===== config.mk =====
export PLATFORM = ihp-sg13g2
export DESIGN_NAME = writeback_register_file
export DESIGN_NICKNAME = d
export VERILOG_FILES = /design/src/rtl/writeback_register_file.sv
export SDC_FILE = /design/constraint.sdc
export NUM_CORES = 2
export LEC_CHECK = 0
export ABC_AREA = 1
export BUFFER_PORTS_ARGS = -buffer_cell sg13g2_buf_2
export CORE_AREA = 35 35 674 677
export DETAILED_ROUTE_END_ITERATION = 16
export DIE_AREA = 0 0 709 712
export PLACE_DENSITY = 0.52
export SKIP_LAST_GASP = 1
export SYNTH_ARGS = -nofsm -noshare
export SYNTH_HDL_FRONTEND = slang
export SYNTH_SLANG_ARGS = --single-unit
export TNS_END_PERCENT = 100

===== constraint.sdc =====
create_clock -name clk -period 1.4 [get_ports clk]
set_input_delay 0.21 -clock clk [delete_from_list [all_inputs] [get_ports clk]]
set_output_delay 0.21 -clock clk [all_outputs]
set_load 0.02 [all_outputs]

===== src/rtl/writeback_register_file.sv =====
// Architectural integer register file fed by the execute/writeback pipeline register.
// Optional macro WRITEBACK_REGFILE_BYPASS_EN selects write-first bypass (default: read-first).
`timescale 1ns/1ps
module writeback_register_file #(
   parameter int DATA_WIDTH  = 32,
   parameter int ADDR_WIDTH  = 5,
   parameter int COUNT_WIDTH = 32
) (
   input  logic                   clk,
   input  logic                   rst,
   input  logic                   reg_write_en_in,
   input  logic [DATA_WIDTH-1:0]  write_data_in,
   input  logic [ADDR_WIDTH-1:0]  write_addr_in,
   input  logic [ADDR_WIDTH-1:0]  rs1_addr,
   input  logic [ADDR_WIDTH-1:0]  rs2_addr,
   output logic [DATA_WIDTH-1:0]  rs1_data,
   output logic [DATA_WIDTH-1:0]  rs2_data,
   output logic [COUNT_WIDTH-1:0] commit_count,
   output logic [ADDR_WIDTH-1:0]  last_write_addr,
   output logic                   last_write_valid
);

   localparam int DEPTH = 2 ** ADDR_WIDTH;

   logic [DATA_WIDTH-1:0]  regs_q [DEPTH];
   logic [COUNT_WIDTH-1:0] commit_q, commit_d;
   logic [ADDR_WIDTH-1:0]  last_addr_q, last_addr_d;
   logic                   last_valid_q, last_valid_d;
   logic                   write_eff;

   // Writes to entry 0 are architecturally invisible and must not touch debug state.
   assign write_eff = reg_write_en_in && (write_addr_in != '0) && !rst;

   always_comb begin
      commit_d     = commit_q;
      last_addr_d  = last_addr_q;
      last_valid_d = last_valid_q;
      if (write_eff) begin
         commit_d     = commit_q + COUNT_WIDTH'(1);
         last_addr_d  = write_addr_in;
         last_valid_d = 1'b1;
      end
   end

   always_ff @(posedge clk) begin
      if (rst) begin
         for (int i = 0; i < DEPTH; i++) begin
            regs_q[i] <= '0;
         end
         commit_q     <= '0;
         last_addr_q  <= '0;
         last_valid_q <= 1'b0;
      end else begin
         if (write_eff) begin
            regs_q[write_addr_in] <= write_data_in;
         end
         commit_q     <= commit_d;
         last_addr_q  <= last_addr_d;
         last_valid_q <= last_valid_d;
      end
   end

   always_comb begin
      rs1_data = '0;
      rs2_data = '0;
      if (rs1_addr != '0) begin
         rs1_data = regs_q[rs1_addr];
      end
      if (rs2_addr != '0) begin
         rs2_data = regs_q[rs2_addr];
      end
`ifdef WRITEBACK_REGFILE_BYPASS_EN
      // write_eff already excludes index 0, so entry 0 can never be bypassed.
      if (write_eff && (rs1_addr == write_addr_in)) begin
         rs1_data = write_data_in;
      end
      if (write_eff && (rs2_addr == write_addr_in)) begin
         rs2_data = write_data_in;
      end
`endif
   end

   assign commit_count     = commit_q;
   assign last_write_addr  = last_addr_q;
   assign last_write_valid = last_valid_q;

endmodule

==> results.cfg <==
[synth]
synth.largest_area_cell = dfrbpq_1
synth_top_area_frac = 0.477
ys_types = 36
syn_area_per_cell_um2 = 14.3
synth_area_leaders = dfrbpq_1 48%, o21ai_1 15%, nand2_1 8.6%
yosys_register_bits = 1030
ys_warn_count = 1
synth_area_um2 = 106000
synth_flop_cell = dfrbpq_1
synthCells = 7394
ys_seq_area_frac = 0.477

[detailed_routing]
vias_per_cell = 6.47
vias = 63600
drt_wl_total_um = 414000
detail-route-antenna-nets = 0
wl_metal4_um = 28800
dr.pass1.iters = 5
drt-metal2-wl_um = 179000
drtIter0Drc = 5248
top_layer_used = Metal5
metal3WireLength_um = 205000
drc = 0
wl_per_cell_um = 42.1

[setup_path]
crit_buf_inv = 8
r2r_start = commit_count[14]$_SDFFE_PP0P_
crit_path_end_kind = primary output
rrSetupSlack_ns = 0.12
cpLargestDelayFamily = buffers and inverters
r2r_cells = 10
critical-path-slowest-cell = a22oi_1
r2r_end = commit_count[31]$_SDFFE_PP0P_
worstPathArrival_ns = 1.76
path_class = input pin to primary output
critPathRequiredTime_ns = 1.19
setup.worst_path.start_class = input pin
cpPeakStageDelay_ns = 0.31
cp_cell_sequence = buf_8 -> buf_16 -> inv_4 -> buf_2 -> buf_8 -> buf_2 -> a21oi_1 -> o21ai_1 -> a21o_1 -> nand4_1 -> a22oi_1 -> buf_2 -> buf_8
crit_path_max_fanout = 8

[grt]
grt_util_all_layers = 0.102
grt_pass1_wl_um = 563000
grt.overflow.total = 0
grt_max_degree = 17
grt_antenna_before_repair = 5
grt_pass1_vias = 61100

[power_and_ir_drop]
clockPowerShare = 0.375
p_sw_w = 0.0153
max-vdd-ir-drop_mv = 40.3
p_leak_nw = 17400
pwr-share-seq = 0.521
pwr-share-comb = 0.104
swShare = 0.198
power_density_nw_per_um2 = 534
internal-power_w = 0.0620

[floorplan]
num_io_pins = 152
tap_cells = 0
rows = 169
start_util = 0.259
die-width_um = 709
die_y_um = 712
dieArea_um2 = 505000
core-area_um2 = 408000

[sta]
rsz0062_at_grt = true
max_freq_ghz = 0.507
fin_crit_ns = 1.97
slew_headroom = 0.806
drv_slew = 0
worst_slew_pin_slew_ns = 0.487
setup_violations = 163
hold_viol = 0
layout_setup_ws_ns = -0.571
period_share = 1.41
skew_ns = 0.00344
drv_fanout = 2

[finish]
postLayoutCellArea_um2 = 145000
final_nets = 9884
area_growth_pct = 36.9
multiInputGateArea_um2 = 46200
drive_gt1_frac = 0.215
seqCellArea_um2 = 50800
stdcell_count = 9842
nFillCells = 26400

[placed_design]
gp_routability_congestion = 0.533
io_buffers = 151
placed_area_um2 = 131000
dp_hpwl_um = 325000
dpl.cell_count = 9525

[clock_network]
clk_path_buf_depth = 4
cts_tree = built
cts_htree_levels = 5
clk_pin_slew_ns = 0.02
clkSinkCount = 1030
numCtsBuffers = 178
cts_root_buffer = buf_16
clock_latency_ns = 0.44

[min_path]
hold_class = input pin to register
min_from = write_data_in[25]
worst_hold_path.endpoint = regs_q[2][25]$_SDFFCE_PN0P_
hold_depth = 3

[outcome]
status = finished, violations left
failed_checks = max-fanout violations, negative setup slack

[flow_run]
maxCapViolCount = 0
state kept, by name, indices dropped and copies added (netlist names):
name / cells
last_write_addr: 5
last_write_valid: 1
regs_q: 992
commit_count: 32
area by class of cell:
type	count	share of cell area
clock inverter	2	0.0000752
inverter	533	0.0231
multi-input combinational	5060	0.319
sequential	1030	0.351
tie	1030	0.0516
timing repair buffer	2001	0.199
clock buffer	179	0.0561
antenna	7	0.000263
synthesized netlist by cell type, types with 98 or more instances:
cell	count
a21oi_1	870
a22oi_1	106
buf_1	294
buf_2	401
dfrbpq_1	1030
inv_1	530
nand2_1	1255
nand2_2	98
nand2b_1	108
nand3_1	251
nor2_1	169
o21ai_1	1805
worst max path at each step:
stage | depth (start not counted) | end | slack [ns] | start
floorplan | 13 | regs_q[2][14]$_SDFFCE_PN0P_ | -0.03 | write_addr_in[0]
global placement | 14 | rs1_data[24] | -0.92 | rs1_addr[2]
detailed placement | 14 | rs1_data[24] | -0.86 | rs1_addr[2]
CTS | 8 | rs2_data[29] | -0.69 | regs_q[12][29]$_SDFFCE_PN0P_
global route | 10 | rs1_data[29] | -0.75 | regs_q[12][29]$_SDFFCE_PN0P_
finish | 13 | rs2_data[25] | -0.57 | rs2_addr[0]
tightest hold or removal path, cell delays in order:
cell     delay, ns
buf_2         0.06
inv_1         0.13
o21ai_1       0.10
layer usage:
layer,GRT usage,vias to the layer above
Metal1,-,29800
Metal2,0.215,30400
Metal3,0.186,3365
Metal4,0.00801,126
Metal5,0.000780,-
power groups by stage:
stage          registers [W]  clock network [W]  logic (W)
2_1_floorplan         0.0405                  0    0.00306
3_3_place_gp          0.0406                  0    0.00719
3_5_place_dp          0.0406                  0    0.00721
4_1_cts               0.0403             0.0288    0.00777
5_1_grt               0.0403             0.0300    0.00855
6_report              0.0403             0.0289    0.00803
cell usage in the layout, fill, tap and decap left out, types with 45 or more instances in the layout:
cell / count
buf_1: 750
nor2_1: 128
a22oi_1: 106
buf_8: 455
nor3_1: 49
nand2b_1: 106
buf_2: 441
nand2_2: 114
tiehi: 1030
buf_4: 233
dfrbpq_1: 847
a221oi_1: 71
o21ai_1: 1805
nor2_2: 45
a21oi_1: 725
buf_16: 293
inv_4: 46
a21o_1: 58
nand3_1: 251
dfrbpq_2: 183
nand2_1: 1239
inv_2: 106
a21oi_2: 148
inv_1: 383
per-stage QoR:
step	power [W]	hold slack [ns]	TNS (ns)	utilization	setup slack (ns)
global route	0.0788	0.0353	-32.36	0.355	-0.748
detailed placement	0.0478	0.281	-167.39	0.322	-0.861
floorplan	0.0436	0.267	-2.60	-	-0.0294
CTS	0.0769	0.00830	-27.39	0.352	-0.688
finish	0.0773	0.110	-25.27	0.355	-0.571
global placement	0.0478	0.278	-151.33	0.322	-0.924
kinds of logic (layout without fill, tap and decap cells):
| family | Yosys count | after routing | share of synthesized area |
|---|---|---|---|
| AO/OA/AOI/OAI | 2915 | 2915 | 0.258 |
| AND/OR/NAND/NOR | 2103 | 2103 | 0.160 |
| buffers and inverters | 1303 | 2715 | 0.0982 |
| flip-flops | 1030 | 1030 | 0.477 |
| multiplexers | 42 | 42 | 0.00720 |
| other | 1 | 1037 | 0.0000686 |
repair_timing:
item,4_1_cts,5_1_grt
endpoints found under the hold margin,10,0
hold buffers,8,0
resized for setup,675,230
pin swaps,248,220
setup endpoints to repair,64,117
setup buffers,112,36
No activity file was read; power rests on OpenSTA's default activity.
